This run uses the ASAP7 PDK with modified .lib files. The gates' delay, capacitance and power values were changed, so the results differ from those of the original ASAP7. The other PDK files (.lef, .gds, wire RC) are unchanged.

===== src/rtl/axi_chan_buffer_if.sv =====
`default_nettype none
// =============================================================================
// axi_chan_buffer_if : valid/ready/payload/last bundle for one AXI channel
// Rev 1.0
// =============================================================================
interface axi_chan_buffer_if #(
  parameter int DATA_W = 32
);
  logic              valid;
  logic              ready;
  logic [DATA_W-1:0] data;
  logic              last;

  modport master (output valid, output data, output last, input ready);
  modport slave  (input valid, input data, input last, output ready);
endinterface
`default_nettype wire


===== src/rtl/axi_chan_buffer.sv =====
`default_nettype none
// =============================================================================
// axi_chan_buffer : single-clock AXI channel FIFO with optional store-and-forward
// Rev 1.0
// =============================================================================
module axi_chan_buffer #(
  parameter int DATA_W   = 32,
  parameter int DEPTH    = 4,
  parameter int PKT_MODE = 0,
  parameter int CW       = $clog2(DEPTH) + 1
) (
  input  wire            aclk,
  input  wire            aresetn,
  input  wire            flush,
  axi_chan_buffer_if.slave  s,
  axi_chan_buffer_if.master m,
  output logic [CW-1:0]  level,
  output logic [CW-1:0]  pkts
);

  localparam int            AW       = $clog2(DEPTH);
  localparam logic [CW-1:0] FULL_LVL = CW'(DEPTH);

  logic [DATA_W-1:0] mem_q  [DEPTH];
  logic              last_q [DEPTH];
  logic [AW-1:0]     wr_ptr_q, wr_ptr_d;
  logic [AW-1:0]     rd_ptr_q, rd_ptr_d;
  logic [CW-1:0]     level_q, level_d;
  logic [CW-1:0]     pkts_q, pkts_d;
  logic              cut_q, cut_d;
  logic              s_ready_q, s_ready_d;

  logic              m_valid_w;
  logic              m_last_w;
  logic              push;
  logic              pop;

  assign m_last_w = last_q[rd_ptr_q];

  // Packet mode releases beats only for complete bursts, or once a full
  // buffer with no complete burst forces cut-through to avoid deadlock.
  always_comb begin
    if (PKT_MODE != 0) begin
      m_valid_w = cut_q ? (level_q != '0) : (pkts_q != '0);
    end else begin
      m_valid_w = (level_q != '0);
    end
  end

  assign push = s.valid && s_ready_q;
  assign pop  = m_valid_w && m.ready;

  always_comb begin
    wr_ptr_d  = wr_ptr_q;
    rd_ptr_d  = rd_ptr_q;
    level_d   = level_q;
    pkts_d    = pkts_q;
    cut_d     = cut_q;
    s_ready_d = s_ready_q;

    if (flush) begin
      wr_ptr_d  = '0;
      rd_ptr_d  = '0;
      level_d   = '0;
      pkts_d    = '0;
      cut_d     = 1'b0;
      s_ready_d = 1'b1;
    end else begin
      if (push) wr_ptr_d = wr_ptr_q + AW'(1);
      if (pop)  rd_ptr_d = rd_ptr_q + AW'(1);

      case ({push, pop})
        2'b10:   level_d = level_q + CW'(1);
        2'b01:   level_d = level_q - CW'(1);
        default: level_d = level_q;
      endcase

      case ({push && s.last, pop && m_last_w})
        2'b10:   pkts_d = pkts_q + CW'(1);
        2'b01:   pkts_d = pkts_q - CW'(1);
        default: pkts_d = pkts_q;
      endcase

      // Set from next-state values so m_valid rises the cycle after fill.
      cut_d = (cut_q && !(pop && m_last_w)) ||
              ((level_d == FULL_LVL) && (pkts_d == '0));

      s_ready_d = (level_d != FULL_LVL);
    end
  end

  always_ff @(posedge aclk or negedge aresetn) begin
    if (!aresetn) begin
      wr_ptr_q  <= '0;
      rd_ptr_q  <= '0;
      level_q   <= '0;
      pkts_q    <= '0;
      cut_q     <= 1'b0;
      s_ready_q <= 1'b0;
    end else begin
      wr_ptr_q  <= wr_ptr_d;
      rd_ptr_q  <= rd_ptr_d;
      level_q   <= level_d;
      pkts_q    <= pkts_d;
      cut_q     <= cut_d;
      s_ready_q <= s_ready_d;
    end
  end

  always_ff @(posedge aclk or negedge aresetn) begin
    if (!aresetn) begin
      for (int i = 0; i < DEPTH; i++) begin
        mem_q[i]  <= '0;
        last_q[i] <= 1'b0;
      end
    end else if (push && !flush) begin
      mem_q[wr_ptr_q]  <= s.data;
      last_q[wr_ptr_q] <= s.last;
    end
  end

  assign s.ready = s_ready_q;
  assign m.valid = m_valid_w;
  assign m.data  = mem_q[rd_ptr_q];
  assign m.last  = m_last_w;
  assign level   = level_q;
  assign pkts    = pkts_q;

endmodule
`default_nettype wire

===== src/flat_wrapper.sv =====
// flat-port wrapper written by rule: the top's interface ports become plain ports
module axi_chan_buffer_flat 
#(
  parameter int DATA_W   = 32,
  parameter int DEPTH    = 4,
  parameter int PKT_MODE = 0,
  parameter int CW       = $clog2(DEPTH) + 1
)
  (aclk, aresetn, flush, level, pkts, s_valid, s_data, s_last, s_ready, m_valid, m_data, m_last, m_ready);
  axi_chan_buffer_if #(.DATA_W(DATA_W)) s_i ();
  axi_chan_buffer_if #(.DATA_W(DATA_W)) m_i ();
  input  wire aclk;
  input  wire aresetn;
  input  wire flush;
  output logic [CW-1:0] level;
  output logic [CW-1:0] pkts;
  input wire logic [$bits(s_i.valid)-1:0] s_valid;
  input wire logic [$bits(s_i.data)-1:0] s_data;
  input wire logic [$bits(s_i.last)-1:0] s_last;
  output wire logic [$bits(s_i.ready)-1:0] s_ready;
  output wire logic [$bits(m_i.valid)-1:0] m_valid;
  output wire logic [$bits(m_i.data)-1:0] m_data;
  output wire logic [$bits(m_i.last)-1:0] m_last;
  input wire logic [$bits(m_i.ready)-1:0] m_ready;
  assign s_i.valid = s_valid;
  assign s_i.data = s_data;
  assign s_i.last = s_last;
  assign s_ready = s_i.ready;
  assign m_valid = m_i.valid;
  assign m_data = m_i.data;
  assign m_last = m_i.last;
  assign m_i.ready = m_ready;
  axi_chan_buffer #(.DATA_W(DATA_W), .DEPTH(DEPTH), .PKT_MODE(PKT_MODE), .CW(CW)) u_core (.aclk(aclk), .aresetn(aresetn), .flush(flush), .s(s_i), .m(m_i), .level(level), .pkts(pkts));
endmodule

===== config.mk =====
export PLATFORM = asap7
export DESIGN_NAME = axi_chan_buffer_flat
export DESIGN_NICKNAME = d
export VERILOG_FILES = /design/src/rtl/axi_chan_buffer_if.sv /design/src/rtl/axi_chan_buffer.sv /design/src/flat_wrapper.sv
export SDC_FILE = /design/constraint.sdc
export NUM_CORES = 1
export LEC_CHECK = 0
export BUFFER_PORTS_ARGS = -buffer_cell BUFx2_ASAP7_75t_R
export CAP_MARGIN = 0
export CORE_MARGIN = 1.5
export CORE_UTILIZATION = 50
export CORNER = TC
export DETAILED_ROUTE_END_ITERATION = 10
export MAX_ROUTING_LAYER = M5
export PLACE_DENSITY = 0.73
export SYNTH_ARGS = -nofsm -noshare
export SYNTH_HDL_FRONTEND = slang
export SYNTH_SLANG_ARGS = --single-unit
export TC_NLDM_LIB_FILES = /design/modified/asap7sc7p5t_AO_RVT_TT_nldm_211120.lib /design/modified/asap7sc7p5t_INVBUF_RVT_TT_nldm_220122.lib /design/modified/asap7sc7p5t_OA_RVT_TT_nldm_211120.lib /design/modified/asap7sc7p5t_SIMPLE_RVT_TT_nldm_211120.lib /design/modified/asap7sc7p5t_SEQ_RVT_TT_nldm_220123.lib

===== constraint.sdc =====
# times in ps, capacitances in fF
create_clock -name aclk -period 310 [get_ports aclk]
set_input_delay 15.5 -clock aclk [delete_from_list [all_inputs] [get_ports aclk]]
set_output_delay 15.5 -clock aclk [all_outputs]
set_load 5 [all_outputs]

===== asap7_excerpts/config.mk =====
# Some lines of asap7/config.mk
# The design's config.mk overrides what is set with ?=.
export DONT_USE_CELLS          = *x1p*_ASAP7* *xp*_ASAP7*
export DONT_USE_CELLS          += SDF* ICG*
export PLACE_DENSITY ?= 0.60
export MIN_ROUTING_LAYER       ?= M2
export MIN_CLK_ROUTING_LAYER   ?= M4
export MAX_ROUTING_LAYER       ?= M7

===== asap7_excerpts/tech.lef =====
# Some lines of asap7/lef/asap7_tech_1x_201209.lef
LAYER M1
  TYPE ROUTING ;
  DIRECTION VERTICAL ;
  PITCH 0.036 ;
  WIDTH 0.018 ;
END M1
LAYER M2
  TYPE ROUTING ;
  DIRECTION HORIZONTAL ;
  WIDTH 0.018 ;
  PITCH 0.045 0.036 ;
END M2
LAYER M3
  TYPE ROUTING ;
  DIRECTION VERTICAL ;
  PITCH 0.036 ;
  WIDTH 0.018 ;
END M3
LAYER M4
  TYPE ROUTING ;
  DIRECTION HORIZONTAL ;
  PITCH 0.048 ;
  WIDTH 0.024 ;
END M4
LAYER M5
  TYPE ROUTING ;
  DIRECTION VERTICAL ;
  PITCH 0.048 ;
  WIDTH 0.024 ;
END M5
LAYER M6
  TYPE ROUTING ;
  DIRECTION HORIZONTAL ;
  PITCH 0.064 ;
  WIDTH 0.032 ;
END M6
LAYER M7
  TYPE ROUTING ;
  DIRECTION VERTICAL ;
  PITCH 0.064 ;
  WIDTH 0.032 ;
  TYPE ROUTING ;
  DIRECTION VERTICAL ;
END M7
# Some lines of asap7/lef/asap7sc7p5t_28_R_1x_220121a.lef
SITE asap7sc7p5t
  CLASS CORE ;
  SIZE 0.054 BY 0.270 ;
END asap7sc7p5t

===== asap7_excerpts/setRC.tcl =====
# Some lines of asap7/setRC.tcl
# Resistance in kohm and capacitance in fF, per um of wire. Final timing uses extracted values instead.
set_layer_rc -layer M2 -resistance 4.62311E-02 -capacitance 1.84542E-01
set_layer_rc -layer M3 -resistance 3.63251E-02 -capacitance 1.53955E-01
set_layer_rc -layer M4 -resistance 2.03083E-02 -capacitance 1.89434E-01
set_layer_rc -layer M5 -resistance 1.93005E-02 -capacitance 1.71593E-01
set_layer_rc -layer M6 -resistance 1.18619E-02 -capacitance 1.76146E-01
set_layer_rc -layer M7 -resistance 1.25311E-02 -capacitance 1.47030E-01
set_wire_rc -signal -resistance 3.23151E-02 -capacitance 1.73323E-01
set_wire_rc -clock -resistance 5.13971E-02 -capacitance 1.44549E-01

===== asap7_excerpts/modified/cells.lib =====
/* modified .lib: these are not the original PDK's values */
/* An excerpt, not the whole library; the values are the modified ones that the flow read. Cells:
   for some kinds of gate, the type with the most total area after synthesis (run 1). Some cells of
   the worst setup path after synthesis (run 1) are included. Delay tables are given for some arcs
   of that path, cut to the rows and columns near its slews and loads. Of an arc's conditions, only
   those that set its delay on the path are kept. The other tables are samples, cut to their first
   index points. All files have the units and conditions of the first. Everything else is left out.
   */
/* /design/modified/asap7sc7p5t_AO_RVT_TT_nldm_211120.lib (modified) */
library (asap7sc7p5t_AO_RVT_TT_nldm_211120) {
  delay_model : table_lookup;
  capacitive_load_unit (1,ff);
  leakage_power_unit : "1pW";
  time_unit : "1ps";
  voltage_unit : "1V";
  nom_voltage : 0.7;
  lu_table_template (delay_template_7x7_x1) {
    variable_1 : input_net_transition;
    variable_2 : total_output_net_capacitance;
  }
  power_lut_template (power_template_7x7_x1) {
    variable_1 : input_transition_time;
    variable_2 : total_output_net_capacitance;
  }
  cell (AO21x1_ASAP7_75t_R) {
    area : 0.08748;
    leakage_power () {
      value : 104.346;
    }
    pin (Y) {
      direction : output;
      function : "(A1 * A2) + (B)";
      timing () {
        related_pin : "A2";
        timing_sense : positive_unate;
        timing_type : combinational;
        cell_fall (delay_template_7x7_x1) {
          index_1 ("5, 10");
          index_2 ("0.72, 1.44");
          values ( \
            "15.4974, 17.971", \
            "16.6631, 19.1396" \
          );
        }
      }
      internal_power () {
        related_pin : "B";
        when : "(!A1 * !A2)";
        rise_power (power_template_7x7_x1) {
          index_1 ("5, 10, 20");
          index_2 ("0.72, 1.44, 2.88");
          values ( \
            "0.120276, 0.1251, 0.12905", \
            "0.115325, 0.119877, 0.123972", \
            "0.110475, 0.114311, 0.119478" \
          );
        }
      }
    }
    pin (A1) {
      direction : input;
      capacitance : 0.517103;
      rise_capacitance : 0.517103;
      fall_capacitance : 0.509155;
    }
    pin (A2) {
      direction : input;
      capacitance : 0.530119;
      rise_capacitance : 0.530119;
      fall_capacitance : 0.529737;
    }
    pin (B) {
      direction : input;
      capacitance : 0.530785;
      rise_capacitance : 0.524994;
      fall_capacitance : 0.530785;
    }
  }
}
/* /design/modified/asap7sc7p5t_INVBUF_RVT_TT_nldm_220122.lib (modified) */
library (asap7sc7p5t_INVBUF_RVT_TT_nldm_211120) {
  lu_table_template (delay_template_7x7_x1) {
    variable_1 : input_net_transition;
    variable_2 : total_output_net_capacitance;
  }
  cell (BUFx2_ASAP7_75t_R) {
    area : 0.0729;
    leakage_power () {
      value : 100.955;
    }
    pin (Y) {
      direction : output;
      function : "A";
    }
    pin (A) {
      direction : input;
      capacitance : 0.560993;
      rise_capacitance : 0.560993;
      fall_capacitance : 0.560941;
    }
  }
  cell (BUFx6f_ASAP7_75t_R) {
    area : 0.1458;
    pin (Y) {
      direction : output;
      function : "A";
      timing () {
        related_pin : "A";
        timing_sense : positive_unate;
        timing_type : combinational;
        cell_fall (delay_template_7x7_x1) {
          index_1 ("10, 20");
          index_2 ("2.88, 5.76, 11.52, 23.04");
          values ( \
            "14.1486, 15.949, 18.9629, 24.3401", \
            "17.0083, 18.7831, 21.7974, 27.1618" \
          );
        }
      }
    }
    pin (A) {
      direction : input;
      capacitance : 1.26301;
      rise_capacitance : 1.26177;
      fall_capacitance : 1.26301;
    }
  }
  cell (INVx1_ASAP7_75t_R) {
    area : 0.04374;
    leakage_power () {
      value : 32.7416;
    }
    pin (Y) {
      direction : output;
      function : "!A";
      timing () {
        related_pin : "A";
        timing_sense : negative_unate;
        timing_type : combinational;
        cell_fall (delay_template_7x7_x1) {
          index_1 ("20, 40, 80");
          index_2 ("0.72, 1.44, 2.88, 5.76");
          values ( \
            "7.07427, 9.36201, 12.8812, 19.3879", \
            "9.2883, 12.4758, 17.2082, 24.5343", \
            "12.1502, 16.6025, 23.2376, 32.9997" \
          );
        }
      }
    }
    pin (A) {
      direction : input;
      capacitance : 0.743914;
      rise_capacitance : 0.743914;
      fall_capacitance : 0.743576;
    }
  }
}
/* /design/modified/asap7sc7p5t_OA_RVT_TT_nldm_211120.lib (modified) */
library (asap7sc7p5t_OA_RVT_TT_nldm_211120) {
  lu_table_template (delay_template_7x7_x1) {
    variable_1 : input_net_transition;
    variable_2 : total_output_net_capacitance;
  }
  cell (OA211x2_ASAP7_75t_R) {
    area : 0.11664;
    leakage_power () {
      value : 93.4831;
    }
    pin (Y) {
      direction : output;
      function : "(A1 * B * C) + (A2 * B * C)";
      timing () {
        related_pin : "A1";
        timing_sense : positive_unate;
        timing_type : combinational;
        cell_fall (delay_template_7x7_x1) {
          index_1 ("10, 20");
          index_2 ("1.44, 2.88");
          values ( \
            "27.3101, 30.5735", \
            "29.2544, 32.5352" \
          );
        }
      }
    }
    pin (A1) {
      direction : input;
      capacitance : 0.468568;
      rise_capacitance : 0.463798;
      fall_capacitance : 0.468568;
    }
    pin (A2) {
      direction : input;
      capacitance : 0.496232;
      rise_capacitance : 0.495985;
      fall_capacitance : 0.496232;
    }
    pin (B) {
      direction : input;
      capacitance : 0.37806;
      rise_capacitance : 0.37806;
      fall_capacitance : 0.372047;
    }
    pin (C) {
      direction : input;
      capacitance : 0.388276;
      rise_capacitance : 0.388276;
      fall_capacitance : 0.380022;
    }
  }
}
/* /design/modified/asap7sc7p5t_SIMPLE_RVT_TT_nldm_211120.lib (modified) */
library (asap7sc7p5t_SIMPLE_RVT_TT_nldm_211120) {
  lu_table_template (delay_template_7x7_x1) {
    variable_1 : input_net_transition;
    variable_2 : total_output_net_capacitance;
  }
  power_lut_template (power_template_7x7_x1) {
    variable_1 : input_transition_time;
    variable_2 : total_output_net_capacitance;
  }
  cell (AND3x4_ASAP7_75t_R) {
    area : 0.20412;
    leakage_power () {
      value : 279.421;
    }
    pin (Y) {
      direction : output;
      function : "(A * B * C)";
      timing () {
        related_pin : "A";
        timing_sense : positive_unate;
        timing_type : combinational;
        cell_rise (delay_template_7x7_x1) {
          index_1 ("5, 10");
          index_2 ("2.88, 5.76, 11.52");
          values ( \
            "23.2737, 27.1623, 33.627", \
            "24.6523, 28.3946, 34.849" \
          );
        }
      }
    }
    pin (A) {
      direction : input;
      capacitance : 0.815827;
      rise_capacitance : 0.814666;
      fall_capacitance : 0.815827;
    }
    pin (B) {
      direction : input;
      capacitance : 0.781331;
      rise_capacitance : 0.781331;
      fall_capacitance : 0.751425;
    }
    pin (C) {
      direction : input;
      capacitance : 0.807529;
      rise_capacitance : 0.807529;
      fall_capacitance : 0.776754;
    }
  }
  cell (FAx1_ASAP7_75t_R) {
    area : 0.20412;
    leakage_power () {
      value : 148.532;
    }
    pin (CON) {
      direction : output;
      function : "(!A * !B) + (!A * !CI) + (!B * !CI)";
    }
    pin (SN) {
      direction : output;
      function : "(A * B * !CI) + (A * !B * CI) + (!A * B * CI) + (!A * !B * !CI)";
      timing () {
        related_pin : "CI";
        timing_sense : positive_unate;
        timing_type : combinational;
        when : "(A * !B)";
        cell_rise (delay_template_7x7_x1) {
          index_1 ("10, 20");
          index_2 ("0.72, 1.44");
          values ( \
            "21.8929, 29.7018", \
            "23.6252, 31.6036" \
          );
        }
      }
    }
    pin (A) {
      direction : input;
      capacitance : 1.60772;
      rise_capacitance : 1.6045;
      fall_capacitance : 1.60772;
    }
    pin (B) {
      direction : input;
      capacitance : 1.7571;
      rise_capacitance : 1.75636;
      fall_capacitance : 1.7571;
    }
    pin (CI) {
      direction : input;
      capacitance : 1.31512;
      rise_capacitance : 1.31322;
      fall_capacitance : 1.31512;
    }
  }
  cell (NAND2x1_ASAP7_75t_R) {
    area : 0.08748;
    leakage_power () {
      value : 104.008;
    }
    pin (Y) {
      direction : output;
      function : "(!A) + (!B)";
      timing () {
        related_pin : "A";
        timing_sense : negative_unate;
        timing_type : combinational;
        cell_rise (delay_template_7x7_x1) {
          index_1 ("5, 10, 20");
          index_2 ("0.72, 1.44");
          values ( \
            "9.75447, 12.5408", \
            "11.3669, 14.2448", \
            "14.8057, 17.6292" \
          );
        }
      }
    }
    pin (A) {
      direction : input;
      capacitance : 0.841656;
      rise_capacitance : 0.841656;
      fall_capacitance : 0.810875;
    }
    pin (B) {
      direction : input;
      capacitance : 0.841781;
      rise_capacitance : 0.840517;
      fall_capacitance : 0.841781;
    }
  }
  cell (NOR2x1_ASAP7_75t_R) {
    area : 0.08748;
    leakage_power () {
      value : 90.2691;
    }
    pin (Y) {
      direction : output;
      function : "(!A * !B)";
      timing () {
        related_pin : "A";
        timing_sense : negative_unate;
        timing_type : combinational;
        cell_rise (delay_template_7x7_x1) {
          index_1 ("5, 10");
          index_2 ("0.72, 1.44");
          values ( \
            "8.9263, 11.6247", \
            "10.3724, 13.0921" \
          );
        }
      }
      internal_power () {
        related_pin : "B";
        rise_power (power_template_7x7_x1) {
          index_1 ("5, 10, 20");
          index_2 ("0.72, 1.44");
          values ( \
            "0.230362, 0.234877", \
            "0.223058, 0.230005", \
            "0.218044, 0.221745" \
          );
        }
      }
    }
    pin (A) {
      direction : input;
      capacitance : 1.05143;
      rise_capacitance : 1.01193;
      fall_capacitance : 1.05143;
    }
    pin (B) {
      direction : input;
      capacitance : 1.06804;
      rise_capacitance : 1.06804;
      fall_capacitance : 1.06545;
    }
  }
  cell (OR3x1_ASAP7_75t_R) {
    area : 0.08748;
    leakage_power () {
      value : 98.7865;
    }
    pin (Y) {
      direction : output;
      function : "(A) + (B) + (C)";
      timing () {
        related_pin : "A";
        timing_sense : positive_unate;
        timing_type : combinational;
        cell_fall (delay_template_7x7_x1) {
          index_1 ("5, 10, 20");
          index_2 ("0.72, 1.44");
          values ( \
            "15.7049, 17.8976", \
            "16.3392, 18.5326", \
            "18.0901, 20.2782" \
          );
        }
      }
    }
    pin (A) {
      direction : input;
      capacitance : 0.668405;
      rise_capacitance : 0.668405;
      fall_capacitance : 0.666036;
    }
    pin (B) {
      direction : input;
      capacitance : 0.62496;
      rise_capacitance : 0.61217;
      fall_capacitance : 0.62496;
    }
    pin (C) {
      direction : input;
      capacitance : 0.625283;
      rise_capacitance : 0.611299;
      fall_capacitance : 0.625283;
    }
  }
  cell (TIEHIx1_ASAP7_75t_R) {
    area : 0.04374;
    leakage_power () {
      value : 0.727771;
    }
    pin (H) {
      direction : output;
      function : "1";
    }
  }
  cell (XNOR2x2_ASAP7_75t_R) {
    area : 0.16038;
    leakage_power () {
      value : 257.825;
    }
    pin (Y) {
      direction : output;
      function : "(A * B) + (!A * !B)";
      timing () {
        related_pin : "A";
        timing_sense : positive_unate;
        timing_type : combinational;
        when : "B";
        cell_rise (delay_template_7x7_x1) {
          index_1 ("5, 10, 20");
          index_2 ("1.44, 2.88");
          values ( \
            "13.8533, 16.1913", \
            "14.5838, 16.9214", \
            "16.006, 18.3359" \
          );
        }
      }
    }
    pin (A) {
      direction : input;
      capacitance : 0.826757;
      rise_capacitance : 0.823134;
      fall_capacitance : 0.826757;
    }
    pin (B) {
      direction : input;
      capacitance : 0.799296;
      rise_capacitance : 0.799296;
      fall_capacitance : 0.710404;
    }
  }
}
/* /design/modified/asap7sc7p5t_SEQ_RVT_TT_nldm_220123.lib (modified) */
library (asap7sc7p5t_SEQ_RVT_TT_nldm_220123) {
  lu_table_template (delay_template_7x7) {
    variable_1 : input_net_transition;
    variable_2 : total_output_net_capacitance;
  }
  power_lut_template (passive_power_template_7x1) {
    variable_1 : input_transition_time;
  }
  cell (DFFASRHQNx1_ASAP7_75t_R) {
    area : 0.37908;
    leakage_power () {
      value : 343.38;
    }
    pin (QN) {
      direction : output;
      function : "IQN";
      timing () {
        related_pin : "CLK";
        timing_sense : non_unate;
        timing_type : rising_edge;
        cell_rise (delay_template_7x7) {
          index_1 ("5, 10, 20");
          index_2 ("1.44, 2.88, 5.76, 11.52");
          values ( \
            "55.9079, 64.3516, 78.3176, 102.353", \
            "57.6136, 66.0631, 80.03, 104.066", \
            "60.9526, 69.393, 83.355, 107.411" \
          );
        }
      }
    }
    pin (CLK) {
      direction : input;
      capacitance : 0.384206;
      rise_capacitance : 0.384206;
      fall_capacitance : 0.38271;
      internal_power () {
        when : "(!D * !RESETN * !SETN * !QN)";
        rise_power (passive_power_template_7x1) {
          index_1 ("5, 10, 20");
          values ( \
            "0.325757, 0.322212, 0.316258" \
          );
        }
      }
    }
    pin (D) {
      direction : input;
      capacitance : 0.466194;
      rise_capacitance : 0.466194;
      fall_capacitance : 0.463767;
    }
    pin (RESETN) {
      direction : input;
      capacitance : 0.614026;
      rise_capacitance : 0.614026;
      fall_capacitance : 0.611979;
    }
    pin (SETN) {
      direction : input;
      capacitance : 0.895944;
      rise_capacitance : 0.894109;
      fall_capacitance : 0.895944;
    }
    ff (IQN,IQNN) {
      clear : "!SETN";
      clocked_on : "CLK";
      next_state : "!D";
      preset : "!RESETN";
    }
  }
}

Results with the modified .lib:
# Cells and area after synthesis (run 1), for the excerpt's cell types
# lib_cell n area_um2
set synth_cell_usage {}
lappend synth_cell_usage {DFFASRHQNx1 143 54.208}
lappend synth_cell_usage {AO21x1 197 17.234}
lappend synth_cell_usage {NOR2x1 165 14.434}
lappend synth_cell_usage {OA211x2 37 4.316}
lappend synth_cell_usage {NAND2x1 42 3.674}
lappend synth_cell_usage {INVx1 83 3.630}
lappend synth_cell_usage {BUFx2 37 2.697}
lappend synth_cell_usage {BUFx6f 11 1.604}
lappend synth_cell_usage {AND3x4 5 1.021}
lappend synth_cell_usage {OR3x1 9 0.787}
lappend synth_cell_usage {XNOR2x2 4 0.642}
lappend synth_cell_usage {FAx1 2 0.408}
lappend synth_cell_usage {TIEHIx1 1 0.044}
lappend synth_cell_usage {{other types (17)} 38 3.907}
lappend synth_cell_usage {total 774 108.606}

# Cell delays on the worst setup path before layout (run 1)
# Ideal clock, no wire load.
dict set report synth_launch {
  path_kind {reg2reg}
  launch_clock_arrival_ps 0.0
}
# lib_cell arc edges in_slew_ps fanout output_load_fF cell_delay_ps
set synth_arcs {}
lappend synth_arcs {DFFASRHQNx1 {CLK -> QN} {rise -> rise} 0.0 7 3.85 67.3}
lappend synth_arcs {INVx1 {A -> Y} {rise -> fall} 46.9 7 3.20 19.1}
lappend synth_arcs {OA211x2 {C -> Y} {fall -> fall} 21.9 2 1.52 35.8}
lappend synth_arcs {OA211x2 {A1 -> Y} {fall -> fall} 13.2 1 1.26 27.5}
lappend synth_arcs {BUFx6f {A -> Y} {fall -> fall} 12.4 8 6.58 17.1}
lappend synth_arcs {NAND2x1 {B -> Y} {fall -> rise} 9.8 1 1.31 11.8}
lappend synth_arcs {FAx1 {CI -> SN} {rise -> rise} 19.6 2 1.23 29.2}
lappend synth_arcs {INVx1 {A -> Y} {rise -> fall} 31.5 1 0.67 8.1}
lappend synth_arcs {OR3x1 {A -> Y} {fall -> fall} 8.6 1 0.53 15.6}
lappend synth_arcs {AO21x1 {A2 -> Y} {fall -> fall} 6.6 1 0.81 16.2}
lappend synth_arcs {NAND2x1 {A -> Y} {fall -> rise} 8.6 1 0.47 9.9}
dict set report synth_path_end {
  arrival_time_ps 257.6
  required_time_ps 290.6
  slack_ps 33.0
}

Results with the modified .lib:
==> results.json, run 1 <==
{
  "outcome": "finished clean",
  "switching_share_pct": 34.5,
  "grt-ovfl-total": 0,
  "final_cell_mix": "218 x BUFx2, 197 x AO21x1, 163 x NOR2x1",
  "placedCellCount": 1062,
  "numCtsBuffers": 17,
  "die_w_um": 17.7,
  "area_growth_pct": 26.2,
  "synthCells": 774,
  "clockBufferDepth": 2,
  "irDropWorstVdd_uv": 6640,
  "cts-htree-levels": 4,
  "layout_commonest_cell": "BUFx2",
  "fin_cells": 1240,
  "drt_iter0_markers": 200,
  "worstSkewPairLatency_ps": 65,
  "wirelength_mm": 2.16,
  "ys_seq_area_share_pct": 49.9,
  "hold_path.startpoint": "s_data[17]",
  "finalCritPeriodShare_pct": 96.5,
  "syn_area_um2": 109,
  "min_to": "u_core.mem_q[49]",
  "finClkSkew_ps": 3.55,
  "timing.critical_path.required_ps": 295,
  "synth_seq_cells": 143,
  "gp_congestion": 0.574,
  "grt_max_degree": 131,
  "fp.dieH_um": 17.7,
  "drc_errors": 0,
  "switching_power_mw": 1.12,
  "wl_m2_um": 826,
  "grt_setup_unrepaired": "false",
  "routed-wl-m3_mm": 1.07,
  "drt_pass1_iterations": 4,
  "hp-class": "in2reg",
  "crit_arrival_ps": 284,
  "ioPinCount": 79,
  "sequentialPowerShare_pct": 41.5,
  "power_density_nw_per_um2": 23700,
  "initial_core_util_pct": 50.7,
  "worst_slew_pin_slew_ps": 237,
  "die-area_um2": 315,
  "timing.rr.start": "u_core.rd_ptr_q[0]",
  "min_period_ps": 299,
  "relSlewSlack_pct": 26.1,
  "tns_ps": 0,
  "grt_pass1_wl_mm": 3.49,
  "critPathLaunchType": "flop",
  "p_clk_share_pct": 13.4,
  "report.final.setup_viol": 0,
  "maxSlewViolCount": 0,
  "n_antenna_cell": 0,
  "internal_power_mw": 2.13,
  "rows": 54,
  "grt_usage_pct": 10.7,
  "vias": 7832,
  "numPortBuffers": 78,
  "clk_pin_slew_ps": 11,
  "rrSetupSlack_ps": 13,
  "m4WireLength_um": 197,
  "coreArea_um2": 214,
  "regToRegEndpoint": "u_core.pkts[1]",
  "cts_sinks": 143,
  "grt_pass1_vias": 7455,
  "cts_tree": "built",
  "hpwl_mm": 1.25,
  "detail_route.wl_per_cell_um": 1.74,
  "final_nets": 1161,
  "yosysUniqueCellTypes": 30,
  "vias_per_cell": 6.32,
  "final_layout_size_suffix_gt1_share_pct": 29.2,
  "p_comb_share_pct": 45.1,
  "ant_nets": 0,
  "syn_avg_cell_area_um2": 0.140,
  "min_path_cells": 5,
  "yosys_warnings": 1,
  "worstSetupEndpointType": "output port",
  "root_buffer": "BUFx4",
  "path_max_fanout": 65,
  "critPathKind": "reg2out",
  "ff2ff_path_depth": 11,
  "p_leak_nw": 86.7,
  "final_hold_viol_count": 0,
  "clock.fmax_ghz": 3.34,
  "max_cap_viol_count": 0
}
[final cells by class]
| type | instances | area (um^2) |
|---|---|---|
| Multi-Input combinational cell | 492 | 46.1 |
| Clock buffer | 22 | 4.11 |
| Timing Repair Buffer | 239 | 19.0 |
| Fill cell | 1183 | 77.1 |
| Tie cell | 143 | 6.25 |
| Tap cell | 108 | 3.15 |
| Sequential cell | 143 | 54.2 |
| Clock inverter | 8 | 0.496 |
| Inverter | 85 | 3.76 |
[worst max-delay path, stage by stage (launching register included)]
cell	delay, ps
DFFASRHQNx1	54
BUFx3	23
BUFx3	19
BUFx16f	23
NAND2x1	12
OA211x2	30
AO21x1	18
BUFx2	21
[logic make-up (layout without fill, tap and decap cells)]
family | after synthesis | after routing | share of synthesized area (%)
fa+ha+maj | 2 | 2 | 0.376
xor+xnor | 4 | 4 | 0.591
simple gates | 242 | 242 | 20.2
buf+inv | 138 | 354 | 7.83
other cells | 1 | 143 | 0.0403
flops | 143 | 143 | 49.9
compound gates | 244 | 244 | 21.0
[sequential cells by signal, indices dropped and copies added, names as in the netlist]
signal	flops
u_core.pkts	3
u_core.last_q	4
u_core.mem_q	128
u_core.s.ready	1
u_core.wr_ptr_q	2
u_core.rd_ptr_q	2
u_core.level	3
[cells in the mapped netlist (all sizes together)]
master | n | area (um^2)
NAND2 | 42 | 3.67
AND4 | 1 | 0.102
OR2 | 1 | 0.0875
AO21 | 197 | 17.2
AND5 | 1 | 0.117
OA21 | 3 | 0.306
FA | 2 | 0.408
OR3 | 9 | 0.787
AND2 | 5 | 0.496
AND3 | 15 | 1.90
OAI21 | 3 | 0.350
AOI211 | 1 | 0.175
TIEHI | 1 | 0.0437
INV | 85 | 3.76
AOI22 | 1 | 0.146
DFFASRHQN | 143 | 54.2
BUF | 53 | 4.74
NOR2 | 166 | 14.6
AO22 | 1 | 0.131
AOI221 | 1 | 0.204
XNOR2 | 4 | 0.642
OR4 | 2 | 0.204
OA211 | 37 | 4.32
[metrics by stage]
step	cell area, um^2	hold WS (ps)	setup WS [ps]	utilization [%]	power, mW
after floorplan	115	-5.45	33.0	-	2.48
final	137	7.12	11.0	64.0	3.25
after CTS	136	3.70	11.0	63.5	3.22
after global placement	121	36.5	40.5	56.3	2.68
after detailed placement	121	36.5	35.5	56.3	2.69
after global routing	137	3.66	1.29	64.0	3.36
[power groups by stage]
| stage | sequential, mW | combinational (mW) | clock [mW] |
|---|---|---|---|
| after floorplan | 1.34 | 1.15 | 0 |
| after global placement | 1.36 | 1.33 | 0 |
| after detailed placement | 1.36 | 1.34 | 0 |
| after CTS | 1.35 | 1.43 | 0.441 |
| after global routing | 1.36 | 1.54 | 0.458 |
| final | 1.35 | 1.46 | 0.436 |
[worst max-delay path by stage]
stage / from / end / cells past startpoint / slack [ps]
2_1_floorplan: u_core.rd_ptr_q[1] / u_core.pkts[1] / 10 / 33
3_3_place_gp: u_core.rd_ptr_q[0] / u_core.pkts[1] / 9 / 40
3_5_place_dp: u_core.rd_ptr_q[0] / u_core.pkts[1] / 9 / 35
4_1_cts: u_core.rd_ptr_q[0] / m_data[14] / 5 / 11
5_1_grt: u_core.rd_ptr_q[0] / m_data[22] / 7 / 1
6_report: u_core.rd_ptr_q[0] / m_data[27] / 7 / 11
[metal layers]
| layer | track usage (%) | share of wire [%] | vias to the layer above |
|---|---|---|---|
| M1 | - | - | 3058 |
| M2 | 19.0 | 38 | 4287 |
| M3 | 16.8 | 49 | 427 |
| M4 | 2.09 | 9.1 | 60 |
| M5 | 2.39 | 3.0 | 0 |
| M6 | - | 0 | 0 |
| M7 | - | 0 | - |
[timing repair]
| action | in CTS | in global routing |
|---|---|---|
| hold endpoints to repair | 283 | 0 |
| hold buffers | 143 | 0 |
| resized for setup | 4 | 8 |
| setup buffers | 1 | 2 |
| cloned | 0 | 2 |
| pin swaps | 0 | 6 |
| setup endpoints to repair | 32 | 21 |
Note: power is estimated with default switching activity, not from simulation.
==> run 2, diff against run 1 <==
HOLD_SLACK_MARGIN = 12.0   (was unset)
Results with the modified .lib:
==> results.json, run 2 (synthesis gave the netlist of run 1 again) <==
{
  "outcome": "finished, violations left",
  "violations": "max-slew violations, negative setup slack",
  "gp_congestion": 0.574,
  "ant_nets": 0,
  "grt_usage_pct": 11.0,
  "largest_registers": "u_core.mem_q x128, u_core.last_q x4",
  "m4WireLength_um": 191,
  "finalCritPeriodShare_pct": 101,
  "hpwl_mm": 1.25,
  "maxSlewViolCount": 101,
  "placedCellCount": 1062,
  "fp.dieH_um": 17.7,
  "final_cell_mix": "252 x BUFx2, 197 x AO21x1, 158 x NOR2x1",
  "min_period_ps": 312,
  "p_leak_nw": 89.4,
  "grt_pass1_vias": 7684,
  "rows": 54,
  "cp_slowest_cell": "DFFASRHQNx1",
  "critPathKind": "reg2out",
  "hp-class": "in2async",
  "worstSkewPairLatency_ps": 66,
  "grt_pass1_wl_mm": 3.59,
  "initial_core_util_pct": 50.7,
  "worst_slew_pin_slew_ps": 448,
  "final_hold_viol_count": 0,
  "numCtsBuffers": 17,
  "detail_route.wl_per_cell_um": 1.73,
  "clock.fmax_ghz": 3.21,
  "ioPinCount": 79,
  "cp_num_buf_inv": 4,
  "dpl_cell_area_um2": 121,
  "fin_cells": 1276,
  "crit_arrival_ps": 296,
  "timing.critical_path.required_ps": 295,
  "ff2ff_path_depth": 11,
  "critPathLaunchType": "flop",
  "largest_reg_flops": 128,
  "cts_sinks": 143,
  "n_antenna_cell": 0,
  "grt_max_degree": 144,
  "wirelength_mm": 2.21,
  "tns_ps": -1.72,
  "max_cap_viol_count": 0,
  "die-area_um2": 315,
  "regToRegEndpoint": "u_core.pkts[1]",
  "timing.rr.start": "u_core.rd_ptr_q[0]",
  "clk_pin_slew_ps": 11,
  "finClkSkew_ps": 3.63,
  "worstPathCellList": "BUFx3 -> BUFx3 -> BUFx16f -> NOR2x1 -> AO21x1 -> AO21x1 -> BUFx2",
  "power_density_nw_per_um2": 23400,
  "layout_commonest_cell": "BUFx2",
  "grt-ovfl-total": 0,
  "coreArea_um2": 214,
  "routed-wl-m3_mm": 1.12,
  "numPortBuffers": 78,
  "rrSetupSlack_ps": 17,
  "wl_m2_um": 831,
  "final_nets": 1197,
  "relSlewSlack_pct": -40.0,
  "top_layer": "M5",
  "vias_per_cell": 6.27,
  "die_w_um": 17.7,
  "drc_errors": 0,
  "pre_cts_slack_ps": 35.5,
  "cts-htree-levels": 4,
  "regMostFlops": "u_core.mem_q",
  "irDropWorstVdd_uv": 6910,
  "worstSetupEndpointType": "output port",
  "max_stage_delay_ps": 54,
  "cts_tree": "built",
  "critPathTopFamily": "buffers and inverters",
  "fin_ws_ps": -1.65,
  "drt_pass1_iterations": 4,
  "root_buffer": "BUFx4",
  "report.final.setup_viol": 2,
  "stdcell_area_um2": 141,
  "vias": 7998,
  "drt_iter0_markers": 216,
  "final_layout_size_suffix_gt1_share_pct": 32.4,
  "clockBufferDepth": 2,
  "area_growth_pct": 29.4,
  "path_max_fanout": 65
}
-- run 2: changes by cell type in the layout (fill, tap and decap cells not counted) --
cell / previous run / this run
BUFx2: 218 / 252
BUFx3: 12 / 13
BUFx8: 0 / 1
NAND2x1: 40 / 33
NAND2x2: 2 / 9
NOR2x1: 163 / 158
NOR2x2: 3 / 8
-- run 2: cell type report --
class                   instances  area (um^2)
clock buffers                  22         4.11
clock inverters                 8        0.496
fillers                      1159         73.6
inverters                      85         3.76
multi-input cells             492         46.8
flip-flops and latches        143         54.2
well taps                     108         3.15
tie cells                     143         6.25
repair buffers                275         21.8
-- run 2: metrics by stage --
stage	util (%)	hold slack, ps	total power [mW]
2_1_floorplan	-	-5.45	2.48
3_3_place_gp	56.3	36.5	2.68
3_5_place_dp	56.3	36.5	2.69
4_1_cts	64.7	12.5	3.23
5_1_grt	65.6	9.91	3.40
6_report	65.6	8.95	3.29
-- run 2: timing repair --
| action | CTS | global route |
|---|---|---|
| setup buffers | 1 | 3 |
| hold buffers | 177 | 1 |
| gates cloned | 0 | 2 |
| pin swaps | 0 | 20 |
| endpoints found under the setup margin | 32 | 22 |
| endpoints found under the hold margin | 286 | 2 |
-- run 2: how the worst max path moves through the flow --
stage                             startpoint              to  slack (ps)  cells past startpoint
after floorplan           u_core.rd_ptr_q[1]  u_core.pkts[1]          33                     10
after global placement    u_core.rd_ptr_q[0]  u_core.pkts[1]          40                      9
after detailed placement  u_core.rd_ptr_q[0]  u_core.pkts[1]          35                      9
after CTS                 u_core.rd_ptr_q[0]      m_data[14]          11                      5
after global routing      u_core.rd_ptr_q[0]       m_data[9]          -6                      7
final                     u_core.rd_ptr_q[0]       m_data[8]          -2                      7
-- run 2: tightest hold or removal path: cells and delay by family --
family / cells / cell delay, ps
buf+inv: 6 / 86
-- run 2: metal layers --
layer / GRT usage [%] / vias up
M3: 17.6 / 411
M4: 2.14 / 60
M5: 2.39 / 0
M2: 19.2 / 4397
M6: - / 0
M7: - / -
M1: - / 3130
-- run 2: report_power, final --
part           switching (mW)  internal, mW
registers               0.232          1.13
clock network           0.194         0.243
logic                   0.717         0.776
total                    1.14          2.15
==> run 3, diff against run 2 <==
SETUP_SLACK_MARGIN = 40.0   (was unset)
SKIP_CTS_REPAIR_TIMING = 1   (was unset)
Results with the modified .lib:
==> results.json, run 3 (synthesis gave the netlist of run 1 again) <==
{
  "outcome": "finished clean",
  "coreArea_um2": 214,
  "n_antenna_cell": 0,
  "detail_route.wl_per_cell_um": 1.84,
  "critPathLaunchType": "flop",
  "grt-ovfl-total": 0,
  "power_density_nw_per_um2": 23600,
  "worstSkewPairLatency_ps": 66,
  "drt_pass1_iterations": 4,
  "largest_reg_flops": 128,
  "grt_usage_pct": 10.1,
  "drt_iter0_markers": 211,
  "wirelength_mm": 2.36,
  "clockBufferDepth": 2,
  "clock.fmax_ghz": 3.51,
  "cts_sinks": 143,
  "hpwl_mm": 1.29,
  "finClkSkew_ps": 4.20,
  "root_buffer": "BUFx4",
  "min_period_ps": 285,
  "path_max_fanout": 15,
  "vias_per_cell": 6.38,
  "hp-class": "in2async",
  "cp_slowest_cell": "DFFASRHQNx1",
  "final_cell_mix": "229 x BUFx2, 197 x AO21x1, 164 x NOR2x1",
  "critPathKind": "reg2out",
  "max_cap_viol_count": 0,
  "irDropWorstVdd_uv": 6910,
  "final_nets": 1201,
  "rows": 54,
  "timing.critical_path.required_ps": 295,
  "vias": 8184,
  "finalCritPeriodShare_pct": 91.9,
  "grt_setup_unrepaired": "true",
  "nFillCells": 1177,
  "report.final.setup_viol": 0,
  "fp.dieH_um": 17.7,
  "max_stage_delay_ps": 68,
  "final_util_pct": 66.1,
  "die_w_um": 17.7,
  "p_leak_nw": 91.7,
  "layout_commonest_cell": "BUFx2",
  "total_power_mw": 3.34,
  "relSlewSlack_pct": 58.2,
  "die-area_um2": 315,
  "largest_registers": "u_core.mem_q x128, u_core.last_q x4",
  "critPathTopFamily": "buffers and inverters",
  "clk_pin_slew_ps": 12,
  "worstSetupEndpointType": "output port",
  "crit_arrival_ps": 269,
  "grt_pass1_wl_mm": 3.25,
  "drc_errors": 0,
  "cts-htree-levels": 4,
  "numCtsBuffers": 17,
  "final_layout_size_suffix_gt1_share_pct": 32.2,
  "worstPathCellList": "BUFx6f -> BUFx24 -> NAND2x2 -> OA211x2 -> AO21x1 -> BUFx3",
  "regMostFlops": "u_core.mem_q",
  "numPortBuffers": 78,
  "grt_pass1_vias": 6724,
  "worst_slew_pin_slew_ps": 134,
  "area_growth_pct": 30.4,
  "gp_congestion": 0.574,
  "ioPinCount": 79,
  "pre_cts_slack_ps": 29.9,
  "ant_nets": 0,
  "grt_max_degree": 119,
  "final_hold_viol_count": 0,
  "fin_ws_ps": 25.1,
  "cts_tree": "built",
  "maxSlewViolCount": 0,
  "initial_core_util_pct": 50.7,
  "cp_num_buf_inv": 3
}
## run 3: cell count changes in the layout (fill, tap and decap cells not counted)
cell     before  now
BUFx16f       3    4
NOR2x2        8    2
BUFx4f        3    4
BUFx8         1    3
BUFx2       252  229
INVx4         0    2
BUFx3        13   34
BUFx6f        6    8
NOR2x1      158  164
## run 3: path summary, 6_finish.rpt
path | start | endpoint | slack, ps | cells past startpoint
worst max-delay path | u_core.rd_ptr_q[0] | m_data[21] | 25 | 6
worst min-delay path | aresetn | u_core.pkts[1] | 10 | 5
worst max register to register | u_core.rd_ptr_q[0] | u_core.pkts[1] | 26 | 10
worst min register to register | u_core.mem_q[33] | u_core.mem_q[33] | 67 | 2
max in group asynchronous | aresetn | u_core.mem_q[110] | 195 | 6
min in group aclk | s_valid | u_core.wr_ptr_q[1] | 14 | 5
## run 3: stage by stage
| stage | instance area, um^2 | hold slack, ps | instances | setup TNS [ps] |
|---|---|---|---|---|
| after floorplan | 115 | -5.45 | 916 | 0 |
| after global placement | 121 | 24.9 | 1068 | 0 |
| after detailed placement | 121 | 25.0 | 1068 | 0 |
| after CTS | 126 | -46.5 | 1100 | -649 |
| after global routing | 142 | 12.7 | 1282 | 0 |
| final | 142 | 10.2 | 1282 | 0 |
## run 3: layer usage
| layer | GRT usage, % | wire, um | up-vias |
|---|---|---|---|
| M5 | 2.49 | 62 | 0 |
| M3 | 15.4 | 1190 | 431 |
| M7 | - | 0 | - |
| M6 | - | 0 | 0 |
| M2 | 17.8 | 893 | 4551 |
| M1 | - | - | 3140 |
| M4 | 2.38 | 216 | 62 |
## run 3: where the power goes
group	internal (mW)	switching (mW)	leakage, nW	total, mW
clock	0.249	0.204	4.93	0.452
combinational	0.803	0.729	56.4	1.53
sequential	1.12	0.227	30.4	1.35
## run 3: layout make-up
type,instances,area (um^2),area share [%]
Multi-Input combinational cell,492,46.4,32.8
Timing Repair Buffer,279,23.0,16.2
Clock inverter,10,0.671,0.474
Tap cell,108,3.15,2.22
Inverter,85,3.76,2.66
Tie cell,143,6.25,4.42
Sequential cell,143,54.2,38.3
Clock buffer,22,4.16,2.93
## run 3: worst min-delay path: stages
cell and delay (ps):
BUFx2 10, BUFx2 12, BUFx2 13, BUFx3 12
BUFx2 50
